==> src/rtl/irq_controller_pkg.sv <==
// Shared definitions for the interrupt controller: register offsets, FSM encodings and source indices.
// Also provides a helper that decodes a register offset into a one-hot select.
package irq_controller_pkg;

  localparam logic [3:0] IRQ_PEND   = 4'h0;
  localparam logic [3:0] IRQ_ENABLE = 4'h4;
  localparam logic [3:0] IRQ_VECTOR = 4'h8;
  localparam logic [3:0] IRQ_EOI    = 4'hC;

  localparam logic [1:0] ST_IDLE    = 2'd0;
  localparam logic [1:0] ST_REQ     = 2'd1;
  localparam logic [1:0] ST_SERVICE = 2'd2;

  localparam int IRQ_TIMER   = 0;
  localparam int IRQ_UART_RX = 1;
  localparam int IRQ_UART_TX = 2;

  typedef struct packed {
    logic pend;
    logic enable;
    logic vector;
    logic eoi;
  } reg_sel_t;

  function automatic reg_sel_t reg_decode(input logic [3:0] off);
    reg_sel_t s;
    s = '0;
    case (off)
      IRQ_PEND:   s.pend   = 1'b1;
      IRQ_ENABLE: s.enable = 1'b1;
      IRQ_VECTOR: s.vector = 1'b1;
      IRQ_EOI:    s.eoi    = 1'b1;
      default:    ;
    endcase
    return s;
  endfunction

endpackage

==> src/rtl/irq_controller_if.sv <==
// Peripheral bus seen by the interrupt controller: MEM-stage strobes, address, write data, read data.
// rdata is combinational from the slave and is zero unless the slave is being read.
interface irq_bus_if;
  logic        rd;
  logic        wr;
  logic [31:0] addr;
  logic [31:0] wdata;
  logic [31:0] rdata;

  modport master (output rd, wr, addr, wdata, input rdata);
  modport slave  (input rd, wr, addr, wdata, output rdata);
endinterface

==> src/rtl/irq_controller_prio_enc.sv <==
// Lowest-index-wins priority encoder over the active request vector; purely combinational.
// No flow control: sel_vld simply reports whether any request is active.
module irq_prio_enc #(
  parameter int N_SRC = 4
) (
  input  logic [N_SRC-1:0] req,
  output logic             sel_vld,
  output logic [2:0]       sel_id
);

  always_comb begin
    sel_vld = |req;
    sel_id  = '0;
    // Walk from the top down so the lowest set index is the last one written.
    for (int i = N_SRC - 1; i >= 0; i--) begin
      if (req[i]) sel_id = 3'(i);
    end
  end

endmodule

==> src/rtl/irq_controller.sv <==
// Edge-detecting, prioritising interrupt controller with a memory-mapped PEND/ENABLE/VECTOR/EOI block.
// Source edge to irqout is two cycles; one request at a time, held off while PC_31 is set.
module irq_controller
  import irq_controller_pkg::*;
#(
  parameter int          N_SRC     = 4,
  parameter logic [31:0] BASE_ADDR = 32'h4000_0030
) (
  input  logic             sysclk,
  input  logic             reset,
  input  logic [N_SRC-1:0] src,
  irq_bus_if.slave         bus,
  input  logic             PC_31,
  output logic             irqout,
  output logic [2:0]       cur_id
);

  logic [N_SRC-1:0] src_q;
  logic [N_SRC-1:0] pending;
  logic [N_SRC-1:0] enable;
  logic [N_SRC-1:0] rise;
  logic [N_SRC-1:0] cur_mask;
  logic [N_SRC-1:0] w1c_mask;
  logic [N_SRC-1:0] ack_mask;
  logic [1:0]       state;
  logic             hit;
  logic             in_service;
  logic             eoi_wr;
  logic             sel_vld;
  logic [2:0]       sel_id;
  reg_sel_t         sel;
  logic             unused_bus;

  assign hit        = (bus.addr[31:4] == BASE_ADDR[31:4]);
  assign sel        = hit ? reg_decode({bus.addr[3:2], 2'b00}) : '0;
  assign rise       = src & ~src_q;
  assign in_service = (state == ST_SERVICE);
  assign eoi_wr     = bus.wr & sel.eoi;
  assign w1c_mask   = (bus.wr & sel.pend) ? bus.wdata[N_SRC-1:0] : '0;
  assign ack_mask   = ((state == ST_REQ) && PC_31) ? cur_mask : '0;
  assign unused_bus = ^{bus.addr[1:0], bus.wdata[31:N_SRC]};

  always_comb begin
    cur_mask = '0;
    for (int i = 0; i < N_SRC; i++) begin
      cur_mask[i] = (cur_id == 3'(i));
    end
  end

  irq_prio_enc #(.N_SRC(N_SRC)) u_prio_enc (
    .req     (pending & enable),
    .sel_vld (sel_vld),
    .sel_id  (sel_id)
  );

  always_ff @(posedge sysclk) begin
    if (reset) begin
      src_q   <= '0;
      pending <= '0;
      enable  <= '0;
      state   <= ST_IDLE;
      irqout  <= 1'b0;
      cur_id  <= '0;
    end else begin
      src_q   <= src;
      // A fresh edge beats both a software clear and the acknowledge clear.
      pending <= (pending & ~w1c_mask & ~ack_mask) | rise;
      if (bus.wr && sel.enable) enable <= bus.wdata[N_SRC-1:0];

      case (state)
        ST_IDLE: begin
          if (sel_vld && !PC_31) begin
            state  <= ST_REQ;
            cur_id <= sel_id;
            irqout <= 1'b1;
          end
        end
        ST_REQ: begin
          if (PC_31) begin
            state  <= ST_SERVICE;
            irqout <= 1'b0;
          end else if (!(|(pending & enable & cur_mask))) begin
            state  <= ST_IDLE;
            irqout <= 1'b0;
          end
        end
        ST_SERVICE: begin
          if (eoi_wr) state <= ST_IDLE;
        end
        default: begin
          state  <= ST_IDLE;
          irqout <= 1'b0;
        end
      endcase
    end
  end

  always_comb begin
    bus.rdata = '0;
    if (bus.rd) begin
      if (sel.pend)   bus.rdata[N_SRC-1:0] = pending;
      if (sel.enable) bus.rdata[N_SRC-1:0] = enable;
      if (sel.vector) bus.rdata = {in_service, 28'b0, cur_id};
    end
  end

endmodule

==> src/flat_wrapper.sv <==
// flat-port wrapper written by rule: the top's interface ports become plain ports
module irq_controller_flat import irq_controller_pkg::*;
#(
  parameter int          N_SRC     = 4,
  parameter logic [31:0] BASE_ADDR = 32'h4000_0030
)
  (sysclk, reset, src, PC_31, irqout, cur_id, bus_rd, bus_wr, bus_addr, bus_wdata, bus_rdata);
  irq_bus_if bus_i ();
  input  logic sysclk;
  input  logic reset;
  input  logic [N_SRC-1:0] src;
  input  logic PC_31;
  output logic irqout;
  output logic [2:0] cur_id;
  input wire logic [$bits(bus_i.rd)-1:0] bus_rd;
  input wire logic [$bits(bus_i.wr)-1:0] bus_wr;
  input wire logic [$bits(bus_i.addr)-1:0] bus_addr;
  input wire logic [$bits(bus_i.wdata)-1:0] bus_wdata;
  output wire logic [$bits(bus_i.rdata)-1:0] bus_rdata;
  assign bus_i.rd = bus_rd;
  assign bus_i.wr = bus_wr;
  assign bus_i.addr = bus_addr;
  assign bus_i.wdata = bus_wdata;
  assign bus_rdata = bus_i.rdata;
  irq_controller #(.N_SRC(N_SRC), .BASE_ADDR(BASE_ADDR)) u_core (.sysclk(sysclk), .reset(reset), .src(src), .bus(bus_i), .PC_31(PC_31), .irqout(irqout), .cur_id(cur_id));
endmodule
==> config.mk <==
export PLATFORM = asap7
export DESIGN_NAME = irq_controller_flat
export DESIGN_NICKNAME = d
export VERILOG_FILES = /design/src/rtl/irq_controller_pkg.sv /design/src/rtl/irq_controller_if.sv /design/src/rtl/irq_controller_prio_enc.sv /design/src/rtl/irq_controller.sv /design/src/flat_wrapper.sv
export SDC_FILE = /design/constraint.sdc
export NUM_CORES = 1
export LEC_CHECK = 0
export ABC_AREA = 1
export BUFFER_PORTS_ARGS = -buffer_cell BUFx2_ASAP7_75t_R
export CAP_MARGIN = 15
export CORE_MARGIN = 2.5
export CORE_UTILIZATION = 35
export CORNER = WC
export DETAILED_ROUTE_END_ITERATION = 10
export MAX_ROUTING_LAYER = M5
export PLACE_DENSITY = 0.66
export RECOVER_POWER = 50
export SLEW_MARGIN = 5
export SYNTH_ARGS = -nofsm -noshare
export SYNTH_HDL_FRONTEND = slang
export SYNTH_HIERARCHICAL = 1
export SYNTH_MINIMUM_KEEP_SIZE = 0
export SYNTH_SLANG_ARGS = --single-unit
==> constraint.sdc <==
# times in ps, capacitances in fF
create_clock -name sysclk -period 800 [get_ports sysclk]
set_clock_uncertainty 5 [all_clocks]
set_input_delay 120 -clock sysclk [delete_from_list [all_inputs] [get_ports sysclk]]
set_output_delay 120 -clock sysclk [all_outputs]
set_load 5 [all_outputs]
* Yosys cells after proc, flatten, opt, wreduce, memory -nomap -nowiden *
Cells that the tools add are included.

word-level totals
  output and inout bits = 36
  bits in registers = 18
  input bits = 73

cells by class
  reductions and logical operators = 12
  bitwise gates (word level) = 12
  muxes and demuxes = 24
  equal/unequal tests = 12

operators by type and width
  kind                  count
  $mux 32               2
  $eq 28x27->1 const B  1
  $and 4x4->4           5
  $mux 4                5
  $not 4->4             3
  $mux 2                5
  $mux 3                3
  $reduce_or 4->1       2
  $mux 1                7
  $eq 2x2->1 const B    3
  $eq 3x2->1 const B    2
  $pmux 2 s3            1
  $reduce_and 3->1      2
  $eq 2x1->1 const B    2
  $logic_not 2->1       2
  $or 4x4->4            1
  $eq 3x1->1 const B    1
  $logic_and 1x1->1     3
  $logic_not 3->1       1
  $ne 3x3->1 const B    1
  $pmux 1 s3            1
  $and 1x1->1           2
  $ne 2x1->1 const B    1
  $ne 2x2->1 const B    1
  3 further kinds       3

* Depth between registers and ports, before layout *
Gate-level depths: netlist of run 1.

  depth after elaboration = 9
  gate-level depth with buffers = 9

* Cells and area by module *
Netlist of run 1, hierarchy kept.

modules (own cells, without submodules)
  module          cells an instance  times used  area an instance (um2)
  irq_controller  211                1           23.255
  irq_prio_enc    11                 1           1.079

* Least setup slack after synthesis of run 1 *
OpenSTA, ideal clock, no wires.

  path type = input port to output port
  start = input bus_addr[19]
  end = output bus_rdata[1]
  stages on the path = 8
  path slack = 316.0 ps
  data required time = 675.0 ps
  arrival = 359.0 ps
  path buffers = 0
  cell sequence = NOR2x1 > NAND2x1 > NOR2x1 > NAND2x1 > NOR2x1 > NAND2x1 > OAI21x1 > AOI21x1

between the ends
  word-level cells in the longest chain between the ends = 6

ends and longest elaborated chain
  item                RTL line               text
  start: declaration  flat_wrapper.sv:17     input wire logic [$bits(bus_i.addr)-1:0] bus_addr;
  $eq 28x27->1 (*)    irq_controller.sv:34   assign hit = (bus.addr[31:4] == BASE_ADDR[31:4]);
  $mux 4 (*)          irq_controller.sv:35   assign sel = hit ? reg_decode({bus.addr[3:2], 2'b00}) : '0;
  $mux 4              irq_controller.sv:101  if (sel.pend) bus.rdata[N_SRC-1:0] = pending;
  $mux 4              irq_controller.sv:102  if (sel.enable) bus.rdata[N_SRC-1:0] = enable;
  $mux 32 (*)         irq_controller.sv:103  if (sel.vector) bus.rdata = {in_service, 28'b0, cur_id};
  $mux 32 (*)         irq_controller.sv:100  if (bus.rd) begin
  end: declaration    flat_wrapper.sv:19     output wire logic [$bits(bus_i.rdata)-1:0] bus_rdata;

Every way passes the cells marked *; elsewhere a longest branch is shown, timed or not.

* Final worst setup path of run 1 *
  start = input bus_addr[5]
  end = output bus_rdata[1]

The elaborated chain is that of the path after synthesis.

==> summary.md, run 1 <==
| Metric | Value |
|---|---|
| Status | `complete, no violations` |
| Initial core utilization | `0.364` |
| Design Area, Final | `28.7 um^2` |
| Post-Synthesis Cells | `222` |
| CTS clk-pin slew, worst paths | `49 ps` |
| GRT busiest layer | `M2` |
| P&R area growth vs syn | `17.9%` |
| Largest net degree at the start of global routing | `13` |
| Placed instance area | `28.6 um^2` |
| CTS Sinks | `18` |
| Die height | `13.3 um` |
| Final WS setup | `215 ps` |
| Core Util, Final | `0.429` |
| Post-DP HPWL | `511 um` |
| Tcrit/Tclk final | `0.731` |
| Mean Syn Cell Area | `0.110 um^2` |
| Post-route insts no fill | `331` |
| First-pass GRT wire length | `866 um` |
| FP Rows | `30` |
| Post-CTS resize count | `0` |
| Layout Nets | `345` |
| Cell type with the largest total area after synthesis | `DFFHQNx1` |
| GR Util M3 | `0.0674` |
| Cts hold-fix bufs | `0` |
| Iter 0 DRT Violations | `26` |
| Critical path endpoint category | `primary output` |
| Top Ports | `109` |
| Worst-margin pin slew | `163 ps` |
| Vias per cell | `4.99` |
| Post-synth top area share | `0.216` |
| Reg2reg setup slack | `420 ps` |
| R2R cell count | `6` |
| Die Width | `13.3 um` |
| Core region area | `66.9 um^2` |
| Worst EP arrival | `460 ps` |
| # setup viols final | `0` |
| Pre-CTS setup slack | `245 ps` |
| Max VDD drop | `0.000430 V` |
| Hold WS | `71.0 ps` |
| Hold/Removal Path Class | `primary input to register` |
| Fin. max-slew vios | `0` |
| Sequential area share after synthesis | `0.216` |
| Root buf cell | `BUFx2` |
| Routed wire per std cell | `1.68 um` |
| CP max FO | `7` |
| Pleak | `338 nW` |
| Power per Cell Area | `1580 nW/um^2` |
| Synth unique cells | `22` |
| Register bit total from synthesis | `18` |
| DRC violations left | `0` |
| IO Port Bufs | `51` |
| Share of cells above drive strength 1 | `0.369` |
| Primary FF master, synth | `DFFHQNx1` |
| ANT nets after route | `0` |
| Vias | `1652` |
| Postcts setup bufs | `0` |
| # fillers | `387` |
| Fmax | `1710 MHz` |
| Slew HR | `0.492` |
| Post-Syn Area | `24.3 um^2` |
| Setup repair after global routing missed its margin | `false` |
| Total CTS buffers | `3` |
| M4 usage | `0.0262` |
| Ys Warns | `34` |
| CP Data Required Time | `675 ps` |
| Nature of the critical path startpoint | `primary input` |
| Async set or reset register ratio after synthesis | `0` |
| Max Cap Viol | `0` |
| Dpl cells | `327` |
| H-tree Lvls | `1` |
| Fin crit period | `585 ps` |
| TritonCTS clock tree | `done` |
| Global routing usage on M2 | `0.0751` |
| Final hold viol count | `0` |
| GP Congestion | `0.571` |
| Total power | `45.2 uW` |
| Diode count | `0` |
| Crit Path Category | `primary input to primary output` |
| Total iterations of the first detailed-routing run | `2` |
| Die area | `178 um^2` |
| Hold Path Cell Cnt | `2` |
| Vias in the first global route | `1730` |
| Worst-skew pair later-pin latency | `67 ps` |
| Final wirelength | `557 um` |
| GRT Util Overall | `0.0497` |
| Synth top area cells | `DFFHQNx1 (22%), NAND2x1 (10%), BUFx2 (9.6%)` |
| Clock buffer depth | `2` |
| Grt ovf | `0` |
| Post-route setup TNS | `0 ps` |
worst max-delay path, stage by stage:
cell and delay (ps):
BUFx2 24, NAND2x1 25, NOR2x2 27, NAND2x2 24, NOR2x2 22, NAND3x1 71, NOR2x1 52, NAND2x1 29
AOI21x1 17, BUFx2 44
final cells by class:
type	count	area (um^2)	share of cell area
Tap cell	60	1.75	0.0610
Tie cell	28	1.22	0.0427
Timing Repair Buffer	51	3.72	0.130
Clock buffer	4	0.335	0.0117
Inverter	28	1.31	0.0458
Multi-Input combinational cell	142	15.1	0.526
Sequential cell	18	5.25	0.183
cell usage in the layout (no fill, tap or decap):
cell type	n
BUFx4f	1
BUFx2	54
NAND2x2	7
NAND2x1	29
NOR2x2	10
OR3x1	3
OR2x2	1
AO21x1	2
AND3x1	8
INVx2	4
INVx3	1
OA21x2	6
NAND3x1	5
NOR3x2	1
NOR3x1	4
AOI21x1	10
AND2x2	15
TIELOx1	28
NOR2x1	26
OAI21x1	15
DFFHQNx1	18
INVx1	23
synth_stat cells (6+ instances only):
cell type   n
INVx1      23
BUFx2      32
AOI21x1    10
OA21x2      6
NOR2x1     26
NAND2x2     7
NOR2x2     10
NAND2x1    29
OAI21x1    15
AND3x1      8
DFFHQNx1   18
AND2x2     15
final timing paths:
| kind | from | endpoint |
|---|---|---|
| max | bus_addr[5] | bus_rdata[1] |
| min | reset | u_core/state[1]$_SDFFE_PP0P_ |
| max reg2reg | u_core/enable[2]$_SDFFE_PP0P_ | u_core/cur_id[1]$_SDFFE_PP0P_ |
| min reg2reg | u_core/src_q[2]$_SDFF_PP0_ | u_core/pending[2]$_SDFF_PP0_ |
sequential cells by signal, indices dropped and copies added, names as in the netlist:
name / cells
u_core/cur_id: 3
u_core/enable: 4
u_core/irqout: 1
u_core/pending: 4
u_core/src_q: 4
u_core/state: 2
layer usage:
layer,share of wire,routed length [um]
M7,0,0
M6,0,0
M5,0.093,52
M4,0.14,78
M3,0.39,218
M2,0.37,208
kinds of logic after synthesis:
group | count (synthesis) | synth area share
AOI/OAI and AO/OA | 33 | 0.152
other | 2 | 0.00359
DFF | 18 | 0.216
and+or+nand+nor | 109 | 0.479
buffers and inverters | 60 | 0.150
where the power goes:
part / total, mW / switching [mW] / internal, mW
registers: 0.0220 / 0.000489 / 0.0215
logic: 0.0118 / 0.00783 / 0.00370
clock network: 0.0114 / 0.00659 / 0.00479
total: 0.0452 / 0.0149 / 0.0300
(Power assumes the default switching activity.)
==> run 2, diff against run 1 <==
- PLACE_DENSITY: 0.66 -> 0.68
- clock period: 800 -> 500 ps (I/O delays scaled with it)
==> run 2 against run 1 <==
Clock-buffer cell count is the same. Combinational power grew 58%. Utilization increased by 0.20 points. Via count fell by 1.2%. Routed wire length fell by 1.1%. Design area is 0.46% higher. Hold slack worse by 45 ps. Global-route usage about the same. Non-clock buffer count is 1 higher. Sequential power up 60%. Clock power grew 59%. Setup slack worse by 180 ps. Critical path type unchanged. Largest power group unchanged.
==> summary.md, run 2 (synthesis results as in run 1) <==
| Metric | Value |
|---|---|
| Die area | `178 um^2 (unchanged)` |
| DRC violations left | `0 (unchanged)` |
| IO Port Bufs | `51 (unchanged)` |
| Placed instance area | `28.7 um^2 (was 28.6 um^2)` |
| Crit-path cells | `BUFx2 > NAND2x1 > NOR2x2 > NAND2x2 > NOR2x2 > NAND3x1 > INVx1 > OAI21x1 > AOI21x1 > BUFx2 (was BUFx2 > NAND2x1 > NOR2x2 > NAND2x2 > NOR2x2 > NAND3x1 > NOR2x1 > NAND2x1 > AOI21x1 > BUFx2)` |
| Post-route insts no fill | `332 (was 331)` |
| Hold/Removal Path Class | `primary input to register (unchanged)` |
| GRT Util Overall | `0.0494 (was 0.0497)` |
| CP max-delay cell | `NAND3x1 (unchanged)` |
| Max VDD drop | `0.000805 V (was 0.000430 V)` |
| Tcrit/Tclk final | `0.930` |
| Root buf cell | `BUFx2 (unchanged)` |
| Worst-margin pin slew | `162 ps (was 163 ps)` |
| Delay-heaviest family, CP | `simple AND/OR/NAND/NOR gates (unchanged)` |
| Cts hold-fix bufs | `0 (unchanged)` |
| Pleak | `338 nW (about the same)` |
| First-pass GRT wire length | `855 um (was 866 um)` |
| Post-route setup TNS | `0 ps (unchanged)` |
| M2 WL | `191 um (was 208 um)` |
| Fin. max-slew vios | `0 (unchanged)` |
| Post-CTS resize count | `0 (unchanged)` |
| Reg2reg setup slack | `124 ps (was 420 ps)` |
| # fillers | `406 (was 387)` |
| P&R area growth vs syn | `18.4% (was 17.9%)` |
| Setup repair after global routing missed its margin | `false (unchanged)` |
| Worst-skew pair later-pin latency | `67 ps (about the same)` |
| Iter 0 DRT Violations | `18 (was 26)` |
| Postcts setup bufs | `0 (unchanged)` |
| CTS Sinks | `18 (unchanged)` |
| Vias per cell | `4.92 (was 4.99)` |
| Seq. cell area | `5.25 um^2 (unchanged)` |
| M4 routed WL | `84 um (was 78 um)` |
| Grt ovf | `0 (unchanged)` |
| Largest net degree at the start of global routing | `13 (unchanged)` |
| ANT nets after route | `0 (unchanged)` |
| Worst path buffer plus inverter count | `3 (was 2)` |
| Crit-path max cell delay | `63 ps (was 71 ps)` |
| Routed wire per std cell | `1.66 um (was 1.68 um)` |
| TritonCTS clock tree | `done (unchanged)` |
| Fmax | `2150 MHz` |
| Final wirelength | `551 um (was 557 um)` |
| Crit Path Category | `primary input to primary output (unchanged)` |
| Post-DP HPWL | `514 um (was 511 um)` |
| Slew HR | `0.492 (about the same)` |
| Core region area | `66.9 um^2 (unchanged)` |
| Power per Cell Area | `2500 nW/um^2 (was 1580 nW/um^2)` |
| Worst EP arrival | `385 ps (was 460 ps)` |
| Biggest regs | `u_core/enable: 4 flops, u_core/pending: 4 flops, u_core/src_q: 4 flops (unchanged)` |
| Fin crit period | `465 ps` |
| Initial core utilization | `0.364 (unchanged)` |
| Diode count | `0 (unchanged)` |
| Vias in the first global route | `1699 (was 1730)` |
| Most common cell after layout, fill and taps aside | `BUFx2 (unchanged)` |
| Total iterations of the first detailed-routing run | `3 (was 2)` |
| Status | `complete, no violations (unchanged)` |
| CTS clk-pin slew, worst paths | `49 ps (about the same)` |
| Final hold viol count | `0 (unchanged)` |
| Dpl cells | `328 (was 327)` |
| CP Data Required Time | `420 ps (was 675 ps)` |
| Nature of the critical path startpoint | `primary input (unchanged)` |
| Layout Nets | `346 (was 345)` |
| Share of cells above drive strength 1 | `0.368 (was 0.369)` |
| Die Width | `13.3 um (unchanged)` |
| FP Rows | `30 (unchanged)` |
| Critical path endpoint category | `primary output (unchanged)` |
| Most frequent cells in the layout | `BUFx2 (55), NAND2x1 (29), TIELOx1 (28), NOR2x1 (27), INVx1 (24) (was BUFx2 (54), NAND2x1 (29), TIELOx1 (28), NOR2x1 (26), INVx1 (23))` |
| H-tree Lvls | `1 (unchanged)` |
| Die height | `13.3 um (unchanged)` |
| GP Congestion | `0.554 (was 0.571)` |
| # setup viols final | `0 (unchanged)` |
| Vias | `1632 (was 1652)` |
| CP max FO | `6 (was 7)` |
| Core Util, Final | `0.431 (was 0.429)` |
| Area of the multi-input gates | `15.2 um^2 (was 15.1 um^2)` |
| Top Ports | `109 (unchanged)` |
| Clock buffer depth | `2 (unchanged)` |
| Wire length on M3 | `216 um (was 218 um)` |
| Total CTS buffers | `3 (unchanged)` |
| Max Cap Viol | `0 (unchanged)` |
| Design Area, Final | `28.8 um^2 (was 28.7 um^2)` |
[run 2: cell types whose count changed in the layout (fill, tap and decap cells not counted)]
cell and change:
INVx2 -1, NAND3x1 -1, NOR2x1 +1, NOR2x2 -1
INVx1 +1, NAND3x2 +1, BUFx2 +1
[run 2: worst paths after layout]
check                                        to                           from  cells past startpoint
hold reg to reg    u_core/pending[3]$_SDFF_PP0_     u_core/src_q[3]$_SDFF_PP0_                      2
setup / recovery                   bus_rdata[1]                    bus_addr[5]                     10
hold / removal       u_core/irqout$_SDFFE_PP0P_                          reset                      2
setup reg to reg  u_core/cur_id[0]$_SDFFE_PP0P_  u_core/enable[3]$_SDFFE_PP0P_                      6
[run 2: final cells by class]
cell class | instances | area share
multi-input combinational | 142 | 0.526
sequential | 18 | 0.182
timing repair buffer | 52 | 0.132
tap | 60 | 0.0607
inverter | 28 | 0.0450
tie | 28 | 0.0425
clock buffer | 4 | 0.0116
[run 2: metal layers]
layer / part of all wire / vias up / global-route usage
M3: 0.39 / 100 / 0.0654
M7: 0 / - / -
M5: 0.11 / 0 / 0.0231
M1: - / 727 / -
M6: 0 / 0 / -
M2: 0.35 / 762 / 0.0720
M4: 0.15 / 43 / 0.0280
[run 2: through the flow]
stage	hold WS, ps	power, mW	setup WS, ps
after detailed placement	82.9	0.0553	45.5
after floorplan	82.0	0.0527	106
after global routing	22.2	0.0748	16.7
after CTS	24.6	0.0723	43.7
after global placement	83.3	0.0551	46.8
final	26.0	0.0720	35.0
[run 2: power by group]
| group | switching, mW | leakage (nW) | internal, mW | total [mW] |
|---|---|---|---|---|
| registers | 0.000808 | 48.4 | 0.0344 | 0.0352 |
| clock network | 0.0105 | 4.71 | 0.00766 | 0.0181 |
| logic | 0.0125 | 285 | 0.00592 | 0.0187 |
| total | 0.0238 | 338 | 0.0479 | 0.0720 |
==> run 3, diff against run 2 <==
- RECOVER_POWER: 50 -> default
==> run 3 against run 2 <==
Via count up 1.1%. Sequential share of layout area is 0.13 points lower. Total power grew 0.13%. Maximum frequency increased by 2.5%. First-iteration DRC count grew 11%. Global-route usage unchanged. Clock power hardly changed. Utilization up 0.30 points.
==> summary.md, run 3 (synthesis results as in run 1) <==
| Metric | Value |
|---|---|
| Worst-margin pin slew | `163 ps (was 162 ps)` |
| Post-CTS resize count | `0 (unchanged)` |
| Tcrit/Tclk final | `0.908 (was 0.930)` |
| Design Area, Final | `29.0 um^2 (was 28.8 um^2)` |
| Iter 0 DRT Violations | `20 (was 18)` |
| Core region area | `66.9 um^2 (unchanged)` |
| Most frequent cells in the layout | `BUFx2 (55), NAND2x1 (29), TIELOx1 (28), NOR2x1 (26), INVx1 (23) (was BUFx2 (55), NAND2x1 (29), TIELOx1 (28), NOR2x1 (27), INVx1 (24))` |
| Nature of the critical path startpoint | `primary input (unchanged)` |
| GP Congestion | `0.554 (unchanged)` |
| Postcts setup bufs | `0 (unchanged)` |
| Power per Cell Area | `2490 nW/um^2 (was 2500 nW/um^2)` |
| Biggest regs | `u_core/enable: 4 flops, u_core/pending: 4 flops, u_core/src_q: 4 flops (unchanged)` |
| Dpl cells | `328 (unchanged)` |
| First-pass GRT wire length | `855 um (unchanged)` |
| Post-route insts no fill | `332 (unchanged)` |
| Core Util, Final | `0.434 (was 0.431)` |
| Crit-path cells | `BUFx2 > NOR2x1 > NAND2x1 > NOR2x1 > NAND2x1 > NOR2x1 > NAND2x1 > OAI21x1 > AOI21x1 > BUFx2 (was BUFx2 > NAND2x1 > NOR2x2 > NAND2x2 > NOR2x2 > NAND3x1 > INVx1 > OAI21x1 > AOI21x1 > BUFx2)` |
| Critical path endpoint category | `primary output (unchanged)` |
| Seq. cell area | `5.25 um^2 (unchanged)` |
| Placed instance area | `28.7 um^2 (unchanged)` |
| Post-route setup TNS | `0 ps (unchanged)` |
| Layout Nets | `346 (unchanged)` |
| TritonCTS clock tree | `done (unchanged)` |
| Root buf cell | `BUFx2 (unchanged)` |
| IO Port Bufs | `51 (unchanged)` |
| Worst R2R Start | `u_core/enable[3]$_SDFFE_PP0P_ (unchanged)` |
| Worst EP arrival | `374 ps (was 385 ps)` |
| Hold Path Cell Cnt | `2 (unchanged)` |
| Total CTS buffers | `3 (unchanged)` |
| Max VDD drop | `0.000806 V (was 0.000805 V)` |
| Crit-path max cell delay | `47 ps (was 63 ps)` |
| Worst path buffer plus inverter count | `2 (was 3)` |
| Largest net degree at the start of global routing | `13 (unchanged)` |
| Pleak | `341 nW (was 338 nW)` |
| Die Width | `13.3 um (unchanged)` |
| Max Cap Viol | `0 (unchanged)` |
| Initial core utilization | `0.364 (unchanged)` |
| Diode count | `0 (unchanged)` |
| Cts hold-fix bufs | `0 (unchanged)` |
| Final WS setup | `46.2 ps (was 35.0 ps)` |
| CP max-delay cell | `NAND2x1 (was NAND3x1)` |
| Reg2reg end | `u_core/cur_id[0]$_SDFFE_PP0P_ (unchanged)` |
| Status | `complete, no violations (unchanged)` |
| Most common cell after layout, fill and taps aside | `BUFx2 (unchanged)` |
| Fmax | `2200 MHz (was 2150 MHz)` |
| Fin. max-slew vios | `0 (unchanged)` |
| GRT Util Overall | `0.0494 (unchanged)` |
| Worst-skew pair later-pin latency | `67 ps (about the same)` |
| H-tree Lvls | `1 (unchanged)` |
| Reg2reg setup slack | `124 ps (about the same)` |
| Final hold viol count | `0 (unchanged)` |
| Die area | `178 um^2 (unchanged)` |
| Total power | `72.1 uW (was 72.0 uW)` |
| Grt ovf | `0 (unchanged)` |
| CTS Sinks | `18 (unchanged)` |
| CTS clk-pin slew, worst paths | `49 ps (about the same)` |
| Vias in the first global route | `1699 (unchanged)` |
| ANT nets after route | `0 (unchanged)` |
| Top Ports | `109 (unchanged)` |
| Hold EP | `u_core/irqout$_SDFFE_PP0P_ (unchanged)` |
| CP max FO | `4 (was 6)` |
| CP Data Required Time | `420 ps (about the same)` |
| # fillers | `404 (was 406)` |
| Routed wire per std cell | `1.66 um (unchanged)` |
| # setup viols final | `0 (unchanged)` |
| Die height | `13.3 um (unchanged)` |
| Clock buffer depth | `2 (unchanged)` |
| Crit Path Category | `primary input to primary output (unchanged)` |
| Final wirelength | `551 um (unchanged)` |
| Share of cells above drive strength 1 | `0.379 (was 0.368)` |
| Post-DP HPWL | `514 um (unchanged)` |
| Pre-CTS setup slack | `45.5 ps (unchanged)` |
| P&R area growth vs syn | `19.2% (was 18.4%)` |
| Delay-heaviest family, CP | `simple AND/OR/NAND/NOR gates (unchanged)` |
| DRC violations left | `0 (unchanged)` |
| Vias | `1650 (was 1632)` |
| Setup repair after global routing missed its margin | `false (unchanged)` |
| Fin crit period | `454 ps (was 465 ps)` |
| R2R cell count | `6 (unchanged)` |
| Slew HR | `0.492 (about the same)` |
| Total iterations of the first detailed-routing run | `3 (unchanged)` |
| Worst Hold Launch | `reset (unchanged)` |
| Vias per cell | `4.97 (was 4.92)` |
| Hold/Removal Path Class | `primary input to register (unchanged)` |
| Hold WS | `26.0 ps (unchanged)` |
| FP Rows | `30 (unchanged)` |
| Area of the multi-input gates | `15.4 um^2 (was 15.2 um^2)` |
[run 3: where the power goes]
group	internal (mW)	switching [mW]	total (mW)
registers	0.0344	0.000807	0.0352
clock network	0.00766	0.0105	0.0181
logic	0.00592	0.0126	0.0188
[run 3: metal layers]
metal	vias to the layer above	part of all wire	global-route usage	routed length, um
M7	-	0	-	0
M1	726	-	-	-
M4	43	0.16	0.0280	86
M2	777	0.34	0.0720	188
M5	0	0.11	0.0231	58
M3	104	0.39	0.0654	217
M6	0	0	-	0
[run 3: worst max path at each step]
stage / endpoint / start / slack [ps] / cells past startpoint
finish: bus_rdata[1] / bus_addr[19] / 46 / 10
global route: bus_rdata[1] / bus_addr[19] / 23 / 10
CTS: bus_rdata[3] / bus_addr[19] / 44 / 10
detailed placement: bus_rdata[1] / bus_addr[19] / 45 / 10
global placement: bus_rdata[1] / bus_addr[19] / 47 / 10
floorplan: bus_rdata[1] / bus_addr[19] / 106 / 8
[run 3: cell type report]
type	instances	share of cell area
Tap cell	60	0.0603
Tie cell	28	0.0422
Clock buffer	4	0.0116
Multi-Input combinational cell	142	0.529
Timing Repair Buffer	52	0.131
Sequential cell	18	0.181
Inverter	28	0.0452
[run 3: worst register-to-register path: stages (launching register included)]
cell      delay (ps)
DFFHQNx1         107
NOR2x1            51
NOR2x2            40
NAND2x2           27
AND3x1            54
OA21x2            41
OA21x2            32
